This design was run with a modified .lib file in place of the original IHP SG13G2 PDK's. Gate delays, capacitances and power were changed (see the excerpt below), so these are not the results of the original IHP SG13G2. The PDK's .lef, .gds and wire RC files are unchanged.

$ cat config.mk
export PLATFORM = ihp-sg13g2
export DESIGN_NAME = buzzer_tone_generator
export DESIGN_NICKNAME = d
export VERILOG_FILES = /design/src/rtl/buzzer_pkg.sv /design/src/rtl/buzzer_cadence_gen.sv /design/src/rtl/buzzer_tone_generator.sv
export SDC_FILE = /design/constraint.sdc
export NUM_CORES = 1
export LEC_CHECK = 0
export BUFFER_PORTS_ARGS = -buffer_cell sg13g2_buf_2
export CAP_MARGIN = 5
export CORE_MARGIN = 24
export CORE_UTILIZATION = 35
export CTS_CLUSTER_DIAMETER = 30
export CTS_CLUSTER_SIZE = 4
export DETAILED_ROUTE_END_ITERATION = 8
export LIB_FILES = /design/modified/sg13g2_stdcell_typ_1p20V_25C.lib
export SKIP_LAST_GASP = 1
export SYNTH_ARGS = -nofsm -noshare
export SYNTH_HDL_FRONTEND = slang
export SYNTH_HIERARCHICAL = 1
export SYNTH_SLANG_ARGS = --single-unit
$ cat constraint.sdc
create_clock -name clk -period 2.1 [get_ports clk]
set_clock_uncertainty 0.15 [all_clocks]
set_input_delay 0.105 -clock clk [delete_from_list [all_inputs] [get_ports clk]]
set_output_delay 0.105 -clock clk [all_outputs]
set_load 0.1 [all_outputs]
$ cat src/rtl/buzzer_pkg.sv
// Shared state encoding and elaboration-time timing helpers for the buzzer tone generator.
package buzzer_pkg;

  typedef enum logic [1:0] {
    BUZZ_IDLE,
    BUZZ_TONE,
    BUZZ_DRAIN
  } buzz_state_t;

  // Clocks per half period of the tone; integer division truncates.
  function automatic int half_period(input int clk_hz, input int tone_hz);
    return clk_hz / (2 * tone_hz);
  endfunction

  // Counter width able to hold 0..n-1, never narrower than one bit.
  function automatic int cnt_width(input int n);
    return (n > 1) ? $clog2(n) : 1;
  endfunction

endpackage

$ cat src/rtl/buzzer_cadence_gen.sv
// On/off cadence window counter; pass_o is the pass/force-low decision for the cycle after the next edge.
// Only instantiated when BUZZER_BEEP_PATTERN_EN is defined; no backpressure, runs every clock while run_i.
module buzzer_cadence_gen
  import buzzer_pkg::*;
#(
  parameter int ON_CYCLES  = 5_000_000,
  parameter int OFF_CYCLES = 5_000_000
) (
  input  logic clk,
  input  logic rst,
  input  logic start_i,
  input  logic run_i,
  output logic pass_o
);

  localparam int TOTAL = ON_CYCLES + OFF_CYCLES;
  localparam int CW    = cnt_width(TOTAL);
  localparam logic [CW-1:0] LAST   = CW'(TOTAL - 1);
  localparam logic [CW-1:0] ON_END = CW'(ON_CYCLES);

  logic [CW-1:0] cnt_q, cnt_d;

  // A start or an idle tone parks the window at the beginning of ON.
  always_comb begin
    cnt_d = '0;
    if (run_i && !start_i && (cnt_q != LAST)) begin
      cnt_d = cnt_q + 1'b1;
    end
  end

  assign pass_o = (cnt_d < ON_END);

  always_ff @(posedge clk) begin
    if (rst) begin
      cnt_q <= '0;
    end else begin
      cnt_q <= cnt_d;
    end
  end

endmodule

$ cat src/rtl/buzzer_tone_generator.sv
// Square-wave piezo driver with minimum tone length and clean period-aligned stop; 1-cycle request latency.
// Optional on/off cadence gating under BUZZER_BEEP_PATTERN_EN; level inputs, no backpressure.
module buzzer_tone_generator
  import buzzer_pkg::*;
#(
  parameter int CLK_FREQ_HZ     = 50_000_000,
  parameter int TONE_FREQ_HZ    = 2_000,
  parameter int MIN_PERIODS     = 4,
  parameter int BEEP_ON_CYCLES  = 5_000_000,
  parameter int BEEP_OFF_CYCLES = 5_000_000
) (
  input  logic clk,
  input  logic rst,
  input  logic ctrl_en,
  input  logic ctrl_buzz,
  output logic buzzer_out,
  output logic active
);

  localparam int HALF = half_period(CLK_FREQ_HZ, TONE_FREQ_HZ);
  localparam int HCW  = cnt_width(HALF);
  localparam int PCW  = cnt_width(MIN_PERIODS + 1);
  localparam logic [HCW-1:0] HALF_LAST = HCW'(HALF - 1);
  localparam logic [PCW-1:0] PER_MIN   = PCW'(MIN_PERIODS);

  if ((HALF < 1) || (MIN_PERIODS < 1) || (BEEP_ON_CYCLES < 1) || (BEEP_OFF_CYCLES < 1)) begin : g_bad_cfg
    $error("buzzer_tone_generator: HALF, MIN_PERIODS and cadence windows must all be >= 1");
  end

  buzz_state_t    state_q, state_d;
  logic           wave_q, wave_d;
  logic [HCW-1:0] half_cnt_q, half_cnt_d;
  logic [PCW-1:0] period_cnt_q, period_cnt_d;
  logic           out_q, active_q;
  logic           req, wrap, gate_d;

  assign req  = ctrl_en && ctrl_buzz;
  assign wrap = (half_cnt_q == HALF_LAST);

  always_comb begin
    state_d      = state_q;
    wave_d       = wave_q;
    half_cnt_d   = half_cnt_q;
    period_cnt_d = period_cnt_q;
    case (state_q)
      BUZZ_IDLE: begin
        if (req) begin
          state_d = BUZZ_TONE;
          wave_d  = 1'b1;
        end
      end
      BUZZ_TONE, BUZZ_DRAIN: begin
        if (wrap) begin
          half_cnt_d = '0;
          wave_d     = !wave_q;
          if (wave_q && (period_cnt_q != PER_MIN)) begin
            period_cnt_d = period_cnt_q + 1'b1;
          end
        end else begin
          half_cnt_d = half_cnt_q + 1'b1;
        end
        // A release that lands on a half wrap stops right there: a 1->0 wrap closes the last
        // period, and a 0->1 wrap must not start a fresh high half.
        if (req) begin
          state_d = BUZZ_TONE;
        end else if ((state_q == BUZZ_DRAIN) || (period_cnt_d >= PER_MIN)) begin
          state_d = wrap ? BUZZ_IDLE : BUZZ_DRAIN;
        end
      end
      default: state_d = BUZZ_IDLE;
    endcase
    if (!ctrl_en) begin
      state_d = BUZZ_IDLE;
    end
    if (state_d == BUZZ_IDLE) begin
      wave_d       = 1'b0;
      half_cnt_d   = '0;
      period_cnt_d = '0;
    end
  end

`ifdef BUZZER_BEEP_PATTERN_EN
  buzzer_cadence_gen #(
    .ON_CYCLES  (BEEP_ON_CYCLES),
    .OFF_CYCLES (BEEP_OFF_CYCLES)
  ) u_cadence (
    .clk     (clk),
    .rst     (rst),
    .start_i ((state_q == BUZZ_IDLE) && (state_d == BUZZ_TONE)),
    .run_i   (state_d != BUZZ_IDLE),
    .pass_o  (gate_d)
  );
`else
  assign gate_d = 1'b1;
`endif

  always_ff @(posedge clk) begin
    if (rst) begin
      state_q      <= BUZZ_IDLE;
      wave_q       <= 1'b0;
      half_cnt_q   <= '0;
      period_cnt_q <= '0;
      out_q        <= 1'b0;
      active_q     <= 1'b0;
    end else begin
      state_q      <= state_d;
      wave_q       <= wave_d;
      half_cnt_q   <= half_cnt_d;
      period_cnt_q <= period_cnt_d;
      out_q        <= wave_d && gate_d;
      active_q     <= (state_d != BUZZ_IDLE);
    end
  end

  assign buzzer_out = out_q;
  assign active     = active_q;

endmodule

$ cat ihp-sg13g2_excerpts/config.mk
# Excerpt of ihp-sg13g2/config.mk
# The design's config.mk overrides what is set with ?=.
export DONT_USE_CELLS += \
sg13g2_lgcp_1 \
sg13g2_sighold \
sg13g2_slgcp_1 \
sg13g2_dfrbp_2
export MIN_ROUTING_LAYER    ?= Metal2
export MAX_ROUTING_LAYER    ?= Metal5
$ cat ihp-sg13g2_excerpts/tech.lef
# Excerpt of ihp-sg13g2/lef/sg13g2_tech.lef
LAYER Metal1
  TYPE ROUTING ;
  DIRECTION HORIZONTAL ;
  PITCH 0.42 ;
  WIDTH 0.16 ;
END Metal1
LAYER Metal2
  TYPE ROUTING ;
  DIRECTION VERTICAL ;
  PITCH 0.48 ;
  WIDTH 0.20 ;
END Metal2
LAYER Metal3
  TYPE ROUTING ;
  DIRECTION HORIZONTAL ;
  PITCH 0.42 ;
  WIDTH 0.20 ;
END Metal3
LAYER Metal4
  TYPE ROUTING ;
  DIRECTION VERTICAL ;
  PITCH 0.48 ;
  WIDTH 0.20 ;
END Metal4
LAYER Metal5
  TYPE ROUTING ;
  DIRECTION HORIZONTAL ;
  PITCH 0.42 ;
  WIDTH 0.20 ;
END Metal5
# Excerpt of ihp-sg13g2/lef/sg13g2_stdcell.lef
SITE CoreSite
  CLASS CORE ;
  SIZE 0.48 BY 3.78 ;
END CoreSite
$ cat ihp-sg13g2_excerpts/setRC.tcl
# Excerpt of ihp-sg13g2/setRC.tcl
# Resistance in kohm and capacitance in pF, per um of wire. Final timing uses extracted values instead.
set_layer_rc -layer Metal2 -resistance 2.53519E-03 -capacitance 1.69121E-04
set_layer_rc -layer Metal3 -resistance 1.54329E-03 -capacitance 1.82832E-04
set_layer_rc -layer Metal4 -resistance 6.31424E-04 -capacitance 1.66454E-04
set_layer_rc -layer Metal5 -resistance 6.84051E-04 -capacitance 8.57431E-05
set_wire_rc -signal -resistance 2.07259E-03 -capacitance 1.73072E-04
set_wire_rc -clock -resistance 2.48603E-03 -capacitance 1.44812E-04
$ cat ihp-sg13g2_excerpts/modified/cells.lib
/* modified .lib (not the original values) */
/* An excerpt, not the whole library; the values are the modified ones that the flow read. It holds,
   for a selection of cell families, the type with the most instances after synthesis. It also
   covers part of the worst setup path after synthesis. Some of that path's arcs have their delay
   table, with only the index points near the path's slews and loads. Where several tables fit an
   arc's edges, the slowest sets its delay; tables that set no delay on this path are left out.
   Further tables are examples, with their first few index points only. Everything else is left out.
   */
/* /design/modified/sg13g2_stdcell_typ_1p20V_25C.lib (modified) */
library (sg13g2_stdcell_typ_1p20V_25C) {
  delay_model : table_lookup;
  capacitive_load_unit (1,pf);
  leakage_power_unit : "1pW";
  time_unit : "1ns";
  voltage_unit : "1V";
  nom_voltage : 1.2;
  power_lut_template (POWER_7x7ds1) {
    variable_1 : input_transition_time;
    variable_2 : total_output_net_capacitance;
  }
  lu_table_template (TIMING_DELAY_7x7ds1) {
    variable_1 : input_net_transition;
    variable_2 : total_output_net_capacitance;
  }
  power_lut_template (passive_POWER_7x1ds1) {
    variable_1 : input_transition_time;
  }
  cell (sg13g2_a21oi_1) {
    area : 9.072;
    cell_leakage_power : 99.595;
    pin (Y) {
      direction : "output";
      function : "!((A1*A2)+B1)";
    }
    pin (A1) {
      direction : "input";
      capacitance : 0.00313448;
    }
    pin (A2) {
      direction : "input";
      capacitance : 0.00317147;
    }
    pin (B1) {
      direction : "input";
      capacitance : 0.00299342;
    }
  }
  cell (sg13g2_a221oi_1) {
    area : 14.5152;
    pin (Y) {
      direction : "output";
      function : "!((A1*A2)+(B1*B2)+C1)";
      timing () {
        related_pin : "B2";
        timing_sense : negative_unate;
        timing_type : combinational;
        when : "(A1 * !A2 * B1 * !C1)";
        cell_fall (TIMING_DELAY_7x7ds1) {
          index_1 ("0.0966, 0.174");
          index_2 ("0.001, 0.0234");
          values ( \
            "0.11681, 0.265895", \
            "0.14662, 0.3135" \
          );
        }
      }
    }
    pin (A1) {
      direction : "input";
      capacitance : 0.00308521;
    }
    pin (A2) {
      direction : "input";
      capacitance : 0.00312257;
    }
    pin (B1) {
      direction : "input";
      capacitance : 0.00304151;
    }
    pin (B2) {
      direction : "input";
      capacitance : 0.00314141;
    }
    pin (C1) {
      direction : "input";
      capacitance : 0.00297014;
    }
  }
  cell (sg13g2_and2_1) {
    area : 9.072;
    cell_leakage_power : 118.345;
    pin (X) {
      direction : "output";
      function : "(A*B)";
      timing () {
        related_pin : "A";
        timing_sense : positive_unate;
        timing_type : combinational;
        cell_rise (TIMING_DELAY_7x7ds1) {
          index_1 ("0.0186, 0.0966");
          index_2 ("0.001, 0.0234");
          values ( \
            "0.0895016, 0.182361", \
            "0.132958, 0.227131" \
          );
        }
      }
    }
    pin (A) {
      direction : "input";
      capacitance : 0.00251713;
    }
    pin (B) {
      direction : "input";
      capacitance : 0.00251076;
    }
  }
  cell (sg13g2_buf_8) {
    area : 23.5872;
    cell_leakage_power : 512.591;
    pin (X) {
      direction : "output";
      function : "A";
      timing () {
        related_pin : "A";
        timing_sense : positive_unate;
        timing_type : combinational;
        cell_rise (TIMING_DELAY_7x7ds1) {
          index_1 ("0.0186, 0.0966, 0.174");
          index_2 ("0.001, 0.1872");
          values ( \
            "0.0586639, 0.135147", \
            "0.0983624, 0.17608", \
            "0.12419, 0.203969" \
          );
        }
      }
    }
    pin (A) {
      direction : "input";
      capacitance : 0.00642433;
    }
  }
  cell (sg13g2_dfrbpq_1) {
    area : 48.9888;
    cell_leakage_power : 382.887;
    pin (Q) {
      direction : "output";
      function : "IQ";
      timing () {
        related_pin : "CLK";
        timing_sense : non_unate;
        timing_type : rising_edge;
        cell_rise (TIMING_DELAY_7x7ds1) {
          index_1 ("0.0186, 0.0966");
          index_2 ("0.0648, 0.108, 0.18");
          values ( \
            "0.434397, 0.588606, 0.845545", \
            "0.483293, 0.637604, 0.894707" \
          );
        }
      }
    }
    pin (CLK) {
      direction : "input";
      capacitance : 0.00276968;
      internal_power () {
        rise_power (passive_POWER_7x1ds1) {
          index_1 ("0.0186, 0.0966");
          values ( \
            "0.0108259, 0.0104473" \
          );
        }
      }
    }
    pin (D) {
      direction : "input";
      capacitance : 0.00141962;
    }
    pin (RESET_B) {
      direction : "input";
      capacitance : 0.00508666;
    }
    ff (IQ,IQN) {
      clear : "RESET_B'";
      clocked_on : "CLK";
      next_state : "D";
    }
  }
  cell (sg13g2_inv_1) {
    area : 5.4432;
    cell_leakage_power : 45.9923;
    pin (Y) {
      direction : "output";
      function : "!(A)";
      timing () {
        related_pin : "A";
        timing_sense : negative_unate;
        timing_type : combinational;
        cell_rise (TIMING_DELAY_7x7ds1) {
          index_1 ("0.0186, 0.0966, 0.174");
          index_2 ("0.001, 0.0234");
          values ( \
            "0.031464, 0.129892", \
            "0.0609451, 0.19489", \
            "0.0756727, 0.246376" \
          );
        }
      }
    }
    pin (A) {
      direction : "input";
      capacitance : 0.00212191;
    }
  }
  cell (sg13g2_mux2_1) {
    area : 18.144;
    cell_leakage_power : 290.68;
    pin (X) {
      direction : "output";
      function : "(!S*A0)+(S*A1)";
      timing () {
        related_pin : "A0";
        timing_sense : positive_unate;
        timing_type : combinational;
        cell_rise (TIMING_DELAY_7x7ds1) {
          index_1 ("0.0186, 0.0966, 0.174");
          index_2 ("0.001, 0.0234, 0.039");
          values ( \
            "0.13764, 0.260673, 0.338008", \
            "0.199511, 0.323124, 0.400627", \
            "0.241614, 0.366783, 0.444535" \
          );
        }
      }
    }
    pin (A0) {
      direction : "input";
      capacitance : 0.00294738;
    }
    pin (A1) {
      direction : "input";
      capacitance : 0.00305769;
    }
    pin (S) {
      direction : "input";
      capacitance : 0.00535333;
    }
  }
  cell (sg13g2_nand2_1) {
    area : 7.2576;
    cell_leakage_power : 48.7474;
    pin (Y) {
      direction : "output";
      function : "!(A*B)";
    }
    pin (A) {
      direction : "input";
      capacitance : 0.00268391;
    }
    pin (B) {
      direction : "input";
      capacitance : 0.00276965;
    }
  }
  cell (sg13g2_nand3b_1) {
    area : 12.7008;
    pin (Y) {
      direction : "output";
      function : "!(!A_N*B*C)";
      timing () {
        related_pin : "C";
        timing_sense : negative_unate;
        timing_type : combinational;
        cell_rise (TIMING_DELAY_7x7ds1) {
          index_1 ("0.174, 0.3294, 0.6408");
          index_2 ("0.001, 0.0234, 0.039");
          values ( \
            "0.112586, 0.247421, 0.3162", \
            "0.145989, 0.327102, 0.411869", \
            "0.189097, 0.443931, 0.557445" \
          );
        }
      }
    }
    pin (A_N) {
      direction : "input";
      capacitance : 0.00206698;
    }
    pin (B) {
      direction : "input";
      capacitance : 0.00276497;
    }
    pin (C) {
      direction : "input";
      capacitance : 0.00278055;
    }
  }
  cell (sg13g2_nor2_2) {
    area : 10.8864;
    cell_leakage_power : 117.761;
    pin (Y) {
      direction : "output";
      function : "!(A+B)";
      timing () {
        related_pin : "A";
        timing_sense : negative_unate;
        timing_type : combinational;
        cell_fall (TIMING_DELAY_7x7ds1) {
          index_1 ("0.0186, 0.0966, 0.174");
          index_2 ("0.001, 0.0234");
          values ( \
            "0.0340485, 0.0731763", \
            "0.0704015, 0.132431", \
            "0.090848, 0.172495" \
          );
        }
      }
      internal_power () {
        related_pin : "B";
        rise_power (POWER_7x7ds1) {
          index_1 ("0.0186, 0.0966");
          index_2 ("0.001, 0.0234");
          values ( \
            "0.00473988, 0.00564141", \
            "0.00468602, 0.00500706" \
          );
        }
      }
    }
    pin (A) {
      direction : "input";
      capacitance : 0.00557119;
    }
    pin (B) {
      direction : "input";
      capacitance : 0.00538015;
    }
  }
  cell (sg13g2_o21ai_1) {
    area : 9.072;
    cell_leakage_power : 116.509;
    pin (Y) {
      direction : "output";
      function : "!((A1+A2)*B1)";
      timing () {
        related_pin : "A1";
        timing_sense : negative_unate;
        timing_type : combinational;
        cell_rise (TIMING_DELAY_7x7ds1) {
          index_1 ("0.0186, 0.0966, 0.174");
          index_2 ("0.001, 0.0234, 0.039");
          values ( \
            "0.100931, 0.337677, 0.499786", \
            "0.143976, 0.386608, 0.549145", \
            "0.171965, 0.428485, 0.591616" \
          );
        }
      }
    }
    pin (A1) {
      direction : "input";
      capacitance : 0.00286582;
    }
    pin (A2) {
      direction : "input";
      capacitance : 0.00283951;
    }
    pin (B1) {
      direction : "input";
      capacitance : 0.00272819;
    }
  }
  cell (sg13g2_or3_1) {
    area : 12.7008;
    cell_leakage_power : 85.3461;
    pin (X) {
      direction : "output";
      function : "(A+B+C)";
      timing () {
        related_pin : "A";
        timing_sense : positive_unate;
        timing_type : combinational;
        cell_rise (TIMING_DELAY_7x7ds1) {
          index_1 ("0.0186, 0.0966, 0.174");
          index_2 ("0.001, 0.0234, 0.039");
          values ( \
            "0.125885, 0.257784, 0.343019", \
            "0.205612, 0.33828, 0.423437", \
            "0.259816, 0.394614, 0.479696" \
          );
        }
      }
    }
    pin (A) {
      direction : "input";
      capacitance : 0.00272394;
    }
    pin (B) {
      direction : "input";
      capacitance : 0.00265401;
    }
    pin (C) {
      direction : "input";
      capacitance : 0.00252323;
    }
  }
  cell (sg13g2_tiehi) {
    area : 7.2576;
    cell_leakage_power : 37.1623;
    pin (L_HI) {
      direction : "output";
      function : "1";
    }
  }
  cell (sg13g2_xnor2_1) {
    area : 14.5152;
    cell_leakage_power : 118.808;
    pin (Y) {
      direction : "output";
      function : "!(A^B)";
      timing () {
        related_pin : "A";
        timing_sense : non_unate;
        timing_type : combinational;
        cell_rise (TIMING_DELAY_7x7ds1) {
          index_1 ("0.0186, 0.0966, 0.174");
          index_2 ("0.001, 0.0234, 0.039");
          values ( \
            "0.0728908, 0.249796, 0.370305", \
            "0.109797, 0.292901, 0.413898", \
            "0.132723, 0.330132, 0.452174" \
          );
        }
      }
      internal_power () {
        related_pin : "B";
        rise_power (POWER_7x7ds1) {
          index_1 ("0.0186, 0.0966");
          index_2 ("0.001, 0.0234, 0.039");
          values ( \
            "0.00485234, 0.00483218, 0.00472209", \
            "0.00464666, 0.00474282, 0.00471945" \
          );
        }
      }
    }
    pin (A) {
      direction : "input";
      capacitance : 0.00584666;
    }
    pin (B) {
      direction : "input";
      capacitance : 0.00529184;
    }
  }
}
(results with the modified .lib)
Yosys cells after proc, flatten, opt, wreduce, memory -nomap -nowiden
Cells that the tools add are included.
Widths: inputs -> output; s select.
- input port bits: 4
- register bits after elaboration: 21
- output and inout port bits: 2
- word-level logic and storage cells: 38
- reduce and logical (&&, ||, !) cells: 11
- $lt $le $gt $ge: 1
- add/subtract/negate cells: 2
- mux-type cells: 13
- equality and inequality tests: 6
- operator list (cell ; count):
    $add 14x1->14 const B ; 1
    $eq 14x14->1 const B ; 1
    $mux 14 ; 1
    $mux 2 ; 5
    $mux 3 ; 3
    $logic_not 2->1 ; 2
    $ne 2x2->1 const B ; 2
    $pmux 2 s2 ; 1
    $reduce_bool 2->1 ; 2
    $reduce_or 2->1 ; 2
    $add 3x1->3 const B ; 1
    $ge 3x3->1 const B ; 1
    $ne 3x3->1 const B ; 1
    $reduce_and 3->1 ; 1
    $eq 2x1->1 const B ; 1
    $eq 2x2->1 const B ; 1
    $logic_and 1x1->1 ; 2
    $mux 1 ; 2
    $pmux 1 s2 ; 1
    $logic_not 1->1 ; 1
    $logic_or 1x1->1 ; 1

Logic depth before layout (Yosys ltp)
- depth after elaboration: 13
- depth in mapped cells: 8
- mapped depth without buffers: 5

Least setup slack after synthesis
No wires, ideal clock.
- path kind: register to register
- start: register, netlist name buzzer_out
- end: register half_cnt_q[0]
- required time: 1.784 ns
- data arrival time: 1.637 ns
- setup slack: 0.147 ns
- library setup time: 0.166 ns
- buffers on the path: 2
- clock period less this slack: 1.953 ns
- cell stages (with the launch flop): 8
- cell sequence: dfrbpq_1 -> nand3_1 -> nand3b_1 -> a221oi_1 -> a221oi_1 -> buf_4 -> buf_8 -> nor2_2
- RTL lines (item ; line ; text):
    to (signal assigned) ; buzzer_tone_generator.sv:108 ; half_cnt_q <= half_cnt_d;
    to (decl) ; buzzer_tone_generator.sv:32 ; logic [HCW-1:0] half_cnt_q, half_cnt_d;

Worst setup path after layout
- start: register half_cnt_q[2]
- end: register half_cnt_q[2]
- longest elaborated chain between the ends: 11
- elaborated cells on any way between the ends: 14
- those cells by class: add/sub (1); order compare (1); eq/ne (1); mux (8); reduce/logical (3)
- ends and longest elaborated chain (item ; line ; text):
    $eq 14x14->1 ; buzzer_tone_generator.sv:38 ; assign wrap = (half_cnt_q == HALF_LAST);
    $mux 3 ; buzzer_tone_generator.sv:53 ; if (wrap) begin
    $mux 3 ; buzzer_tone_generator.sv:45 ; case (state_q)
    $ge 3x3->1 ; buzzer_tone_generator.sv:66 ; end else if ((state_q == BUZZ_DRAIN) || (period_cnt_d >= PER_MIN)) begin
    $logic_or 1x1->1 ; buzzer_tone_generator.sv:66 ;
    $mux 2 ; buzzer_tone_generator.sv:66 ;
    $mux 2 ; buzzer_tone_generator.sv:64 ; if (req) begin
    $pmux 2 s2 ; buzzer_tone_generator.sv:45 ;
    $mux 2 ; buzzer_tone_generator.sv:72 ; if (!ctrl_en) begin
    $logic_not 2->1 ; buzzer_tone_generator.sv:75 ; if (state_d == BUZZ_IDLE) begin
    $reduce_or 2->1 (no source line) ; n/a ;
Parallel ways exist; a longest one is shown, timed or not. The select of a mux whose other input is x is not followed.
A chain may end at the register's enable or synchronous reset.

The excerpt's cells in the synthesized netlist
- instances and area (library cell ; count ; total area (um^2)):
    dfrbpq_1 ; 21 ; 1028.8
    nand2_1 ; 9 ; 65.3
    inv_1 ; 9 ; 49.0
    xnor2_1 ; 8 ; 116.1
    nor2_2 ; 8 ; 87.1
    o21ai_1 ; 7 ; 63.5
    a21oi_1 ; 4 ; 36.3
    buf_8 ; 3 ; 70.8
    a221oi_1 ; 3 ; 43.5
    or3_1 ; 3 ; 38.1
    mux2_1 ; 2 ; 36.3
    and2_1 ; 2 ; 18.1
    nand3b_1 ; 1 ; 12.7
    tiehi ; 1 ; 7.3
    other types (18) ; 54 ; 580.6
    all cells ; 135 ; 2253.5

Cell delays on the worst setup path before layout
No wires, ideal clock.
- path kind: register to register
- clock arrival at the launching flip-flop: 0.0000 ns
- arcs (library cell ; timing arc ; transitions ; input transition (ns) ; load capacitance (pF) ; cell delay (ns) ; output arrival (ns)):
    dfrbpq_1 ; CLK -> Q ; rise -> rise ; 0.0000 ; 0.1163 ; 0.6064 ; 0.6064
    nand3_1 ; A -> Y ; rise -> fall ; 0.6134 ; 0.0056 ; 0.2688 ; 0.8752
    nand3b_1 ; C -> Y ; fall -> rise ; 0.2215 ; 0.0032 ; 0.1375 ; 1.0127
    a221oi_1 ; B2 -> Y ; rise -> fall ; 0.1013 ; 0.0050 ; 0.1452 ; 1.1580
    a221oi_1 ; C1 -> Y ; fall -> rise ; 0.1131 ; 0.0029 ; 0.1580 ; 1.3159
    buf_4 ; A -> X ; rise -> rise ; 0.1572 ; 0.0360 ; 0.1737 ; 1.4896
    buf_8 ; A -> X ; rise -> rise ; 0.0603 ; 0.0524 ; 0.1012 ; 1.5908
    nor2_2 ; A -> Y ; rise -> fall ; 0.0428 ; 0.0014 ; 0.0462 ; 1.6370
- data arrival time: 1.6370 ns
- required time: 1.7842 ns
- setup slack: 0.1472 ns

(results with the modified .lib)
==> flow_metrics.py <==
metrics = {
    "routing": {
        "antenna_left": 0,
        "drt_iter0_drc": 74,
        "firstDrtPassIters": 4,
        "wl_per_cell_um": 19.2,
        "viasPerCell": 5.68,
        "wl_um": 3470,
        "vias": 1028,
        "drt_drc_violations_left": 0,
    },
    "critical_path": {
        "worstSetupEndpointType": "flop",
        "worst_setup_path_start_kind": "flop",
        "required_ps": 1990,
        "crit_path_max_fanout": 8,
        "arrival_ps": 1860,
        "critical_path_class": "flop to flop",
    },
    "grt": {
        "grt_first_pass_wirelength_um": 5750,
        "grt_max_degree": 9,
        "grt_pass1_vias": 997,
        "antenna_found_initial": 0,
        "grt_overflow": 0,
        "track_usage_pct": 3.21,
    },
    "die": {
        "tapCellCount": 0,
        "core_area_sq_mm": 0.00606,
        "num_io_pins": 6,
        "die_area_sq_mm": 0.0164,
        "row_count": 20,
        "dieWidth_um": 128,
        "floorplan.initialDensity_pct": 37.2,
        "fp.dieH_um": 128,
    },
    "outcome": {
        "status": "finished, final reports clean",
    },
    "synthesis": {
        "syn-cell-area_sq_mm": 0.00225,
        "synthFlopType": "dfrbpq_1",
        "syn_avg_cell_area_sq_um": 16.7,
        "ys_types": 32,
        "postSynthCellCount": 135,
        "synth_seq_cells": 21,
        "ys_seq_area_share_pct": 45.7,
        "ys_warn_count": 3,
    },
    "sta": {
        "finalSetupViolCount": 0,
        "layout_setup_ws_ps": 128,
        "slew_viol_final": 0,
        "holdWs_ps": 106,
        "fmax_mhz": 507,
        "period_needed_ps": 1970,
        "period_share_pct": 93.9,
        "hold_viol": 0,
        "drv_fanout": 0,
        "worstMarginPinSlew_ps": 313,
        "relSlewSlack_pct": 87.5,
    },
    "hold_path": {
        "hold_path.class": "input port to flop",
    },
    "placement": {
        "finalWeightedCongestion": 0.437,
        "io_buffers": 5,
        "dp_hpwl_um": 2570,
        "dpl.cell_count": 165,
        "dpl_worst_slack_ps": 117,
    },
    "cells_and_area": {
        "antenna_cells": 0,
        "finalNonFillerCells": 181,
        "final_nets": 184,
        "final_core_util_pct": 43.0,
        "synthToLayoutAreaGrowth_pct": 15.6,
        "layout-drive-gt1-share_pct": 17.1,
    },
    "job": {
        "max_cap_violations": 0,
    },
    "clock_tree": {
        "cts.clk_slew.worst_paths_ps": 50,
        "clock_sink_count": 21,
        "clk_latency_ps": 200,
        "numCtsBuffers": 5,
        "ctsLongestPathBuffers": 2,
        "htree_levels": 2,
        "clockRootBuffer": "buf_4",
        "cts_tree": "done",
    },
    "power_and_ir_drop": {
        "p_leak_nw": 147,
        "power_density_mw_per_mm2": 319,
        "ir_drop_v": 0.00158,
    },
}
area by class of cell:
class	count	area (sq um)
clock buffers	8	116
fillers	373	3450
multi-input cells	98	1060
inverters	9	49.0
tie cells	21	152
repair buffers	24	196
flip-flops and latches	21	1030
layout by cell type (no fill, tap or decap), types with 2 or more instances in the layout:
| cell | n |
|---|---|
| nor4_1 | 2 |
| o21ai_1 | 7 |
| nand2b_1 | 4 |
| nand3_1 | 8 |
| nor2b_1 | 2 |
| a21oi_1 | 4 |
| a21oi_2 | 2 |
| xnor2_1 | 8 |
| buf_4 | 8 |
| nor2_1 | 8 |
| a221oi_1 | 3 |
| mux2_1 | 2 |
| xor2_1 | 6 |
| and2_1 | 2 |
| buf_1 | 16 |
| nand2_1 | 9 |
| tiehi | 21 |
| nor4_2 | 2 |
| nand4_1 | 2 |
| buf_2 | 7 |
| dfrbpq_1 | 20 |
| or2_1 | 2 |
| nor2_2 | 8 |
| nor3_1 | 8 |
| inv_1 | 9 |
| or3_1 | 3 |
cells in the mapped netlist (all sizes together), types with 4 or more instances:
| cell type | number | area, sq um |
|---|---|---|
| nor2 | 16 | 145 |
| nand2b | 4 | 36.3 |
| nor4 | 4 | 65.3 |
| a21oi | 6 | 65.3 |
| buf | 6 | 107 |
| xnor2 | 8 | 116 |
| nand2 | 10 | 76.2 |
| nor3 | 8 | 72.6 |
| inv | 9 | 49.0 |
| xor2 | 6 | 87.1 |
| o21ai | 7 | 63.5 |
| nand3 | 8 | 72.6 |
| dfrbpq | 21 | 1030 |
worst max-delay path, cell delays in order, from the launching register on:
cell      delay, ps
dfrbpq_1        260
or2_1           240
nor4_2          290
a21oi_1         170
a221oi_1        320
buf_2           200
buf_2           120
a21oi_2          50
routing by layer:
metal	up-vias	wire, um	GRT usage, %
Metal1	542	-	-
Metal2	453	2060	9.30
Metal3	33	1260	4.19
Metal4	0	143	0
Metal5	-	0	0
final timing paths:
check	from	to	slack, ps	depth (start not counted)
worst min register to register	half_cnt_q[7]	half_cnt_q[7]	320	2
worst min-delay path	ctrl_en	state_q[1]	110	3
worst max register to register	half_cnt_q[2]	half_cnt_q[2]	130	7
worst max-delay path	half_cnt_q[2]	half_cnt_q[2]	130	7
flip-flops by register name, summed over array words and instances (netlist names):
signal        count
half_cnt_q       14
period_cnt_q      3
state_q           2
active            1
buzzer_out        1
report_power, final:
group / internal [mW] / switching, mW
Clock: 0.151 / 0.0916
Combinational: 0.0142 / 0.0343
Sequential: 0.536 / 0.00458
metrics by stage:
| stage | power (mW) | TNS [ps] | instance area [sq um] |
|---|---|---|---|
| finish | 0.832 | 0 | 2610 |
| floorplan | 0.586 | 0 | 2400 |
| CTS | 0.836 | 0 | 2550 |
| global route | 0.863 | -40.5 | 2610 |
| detailed placement | 0.592 | 0 | 2420 |
| global placement | 0.591 | 0 | 2420 |
timing repair:
| action | CTS | global route |
|---|---|---|
| hold buffers | 1 | 0 |
| setup endpoints to repair | 0 | 10 |
| hold endpoints to repair | 1 | 0 |
| setup buffers | 0 | 7 |
| resized for setup | 0 | 2 |
cell families (layout without fill, tap and decap cells):
| logic type | Yosys count | in the layout | share of synthesized area [%] |
|---|---|---|---|
| AO/OA/AOI/OAI | 16 | 16 | 7.65 |
| XOR/XNOR | 14 | 14 | 9.02 |
| buffers and inverters | 15 | 41 | 6.92 |
| flip-flops | 21 | 21 | 45.7 |
| multiplexers | 2 | 2 | 1.61 |
| other | 1 | 21 | 0.322 |
| AND/OR/NAND/NOR | 66 | 66 | 28.8 |
Power figures use the tool's default switching activity.
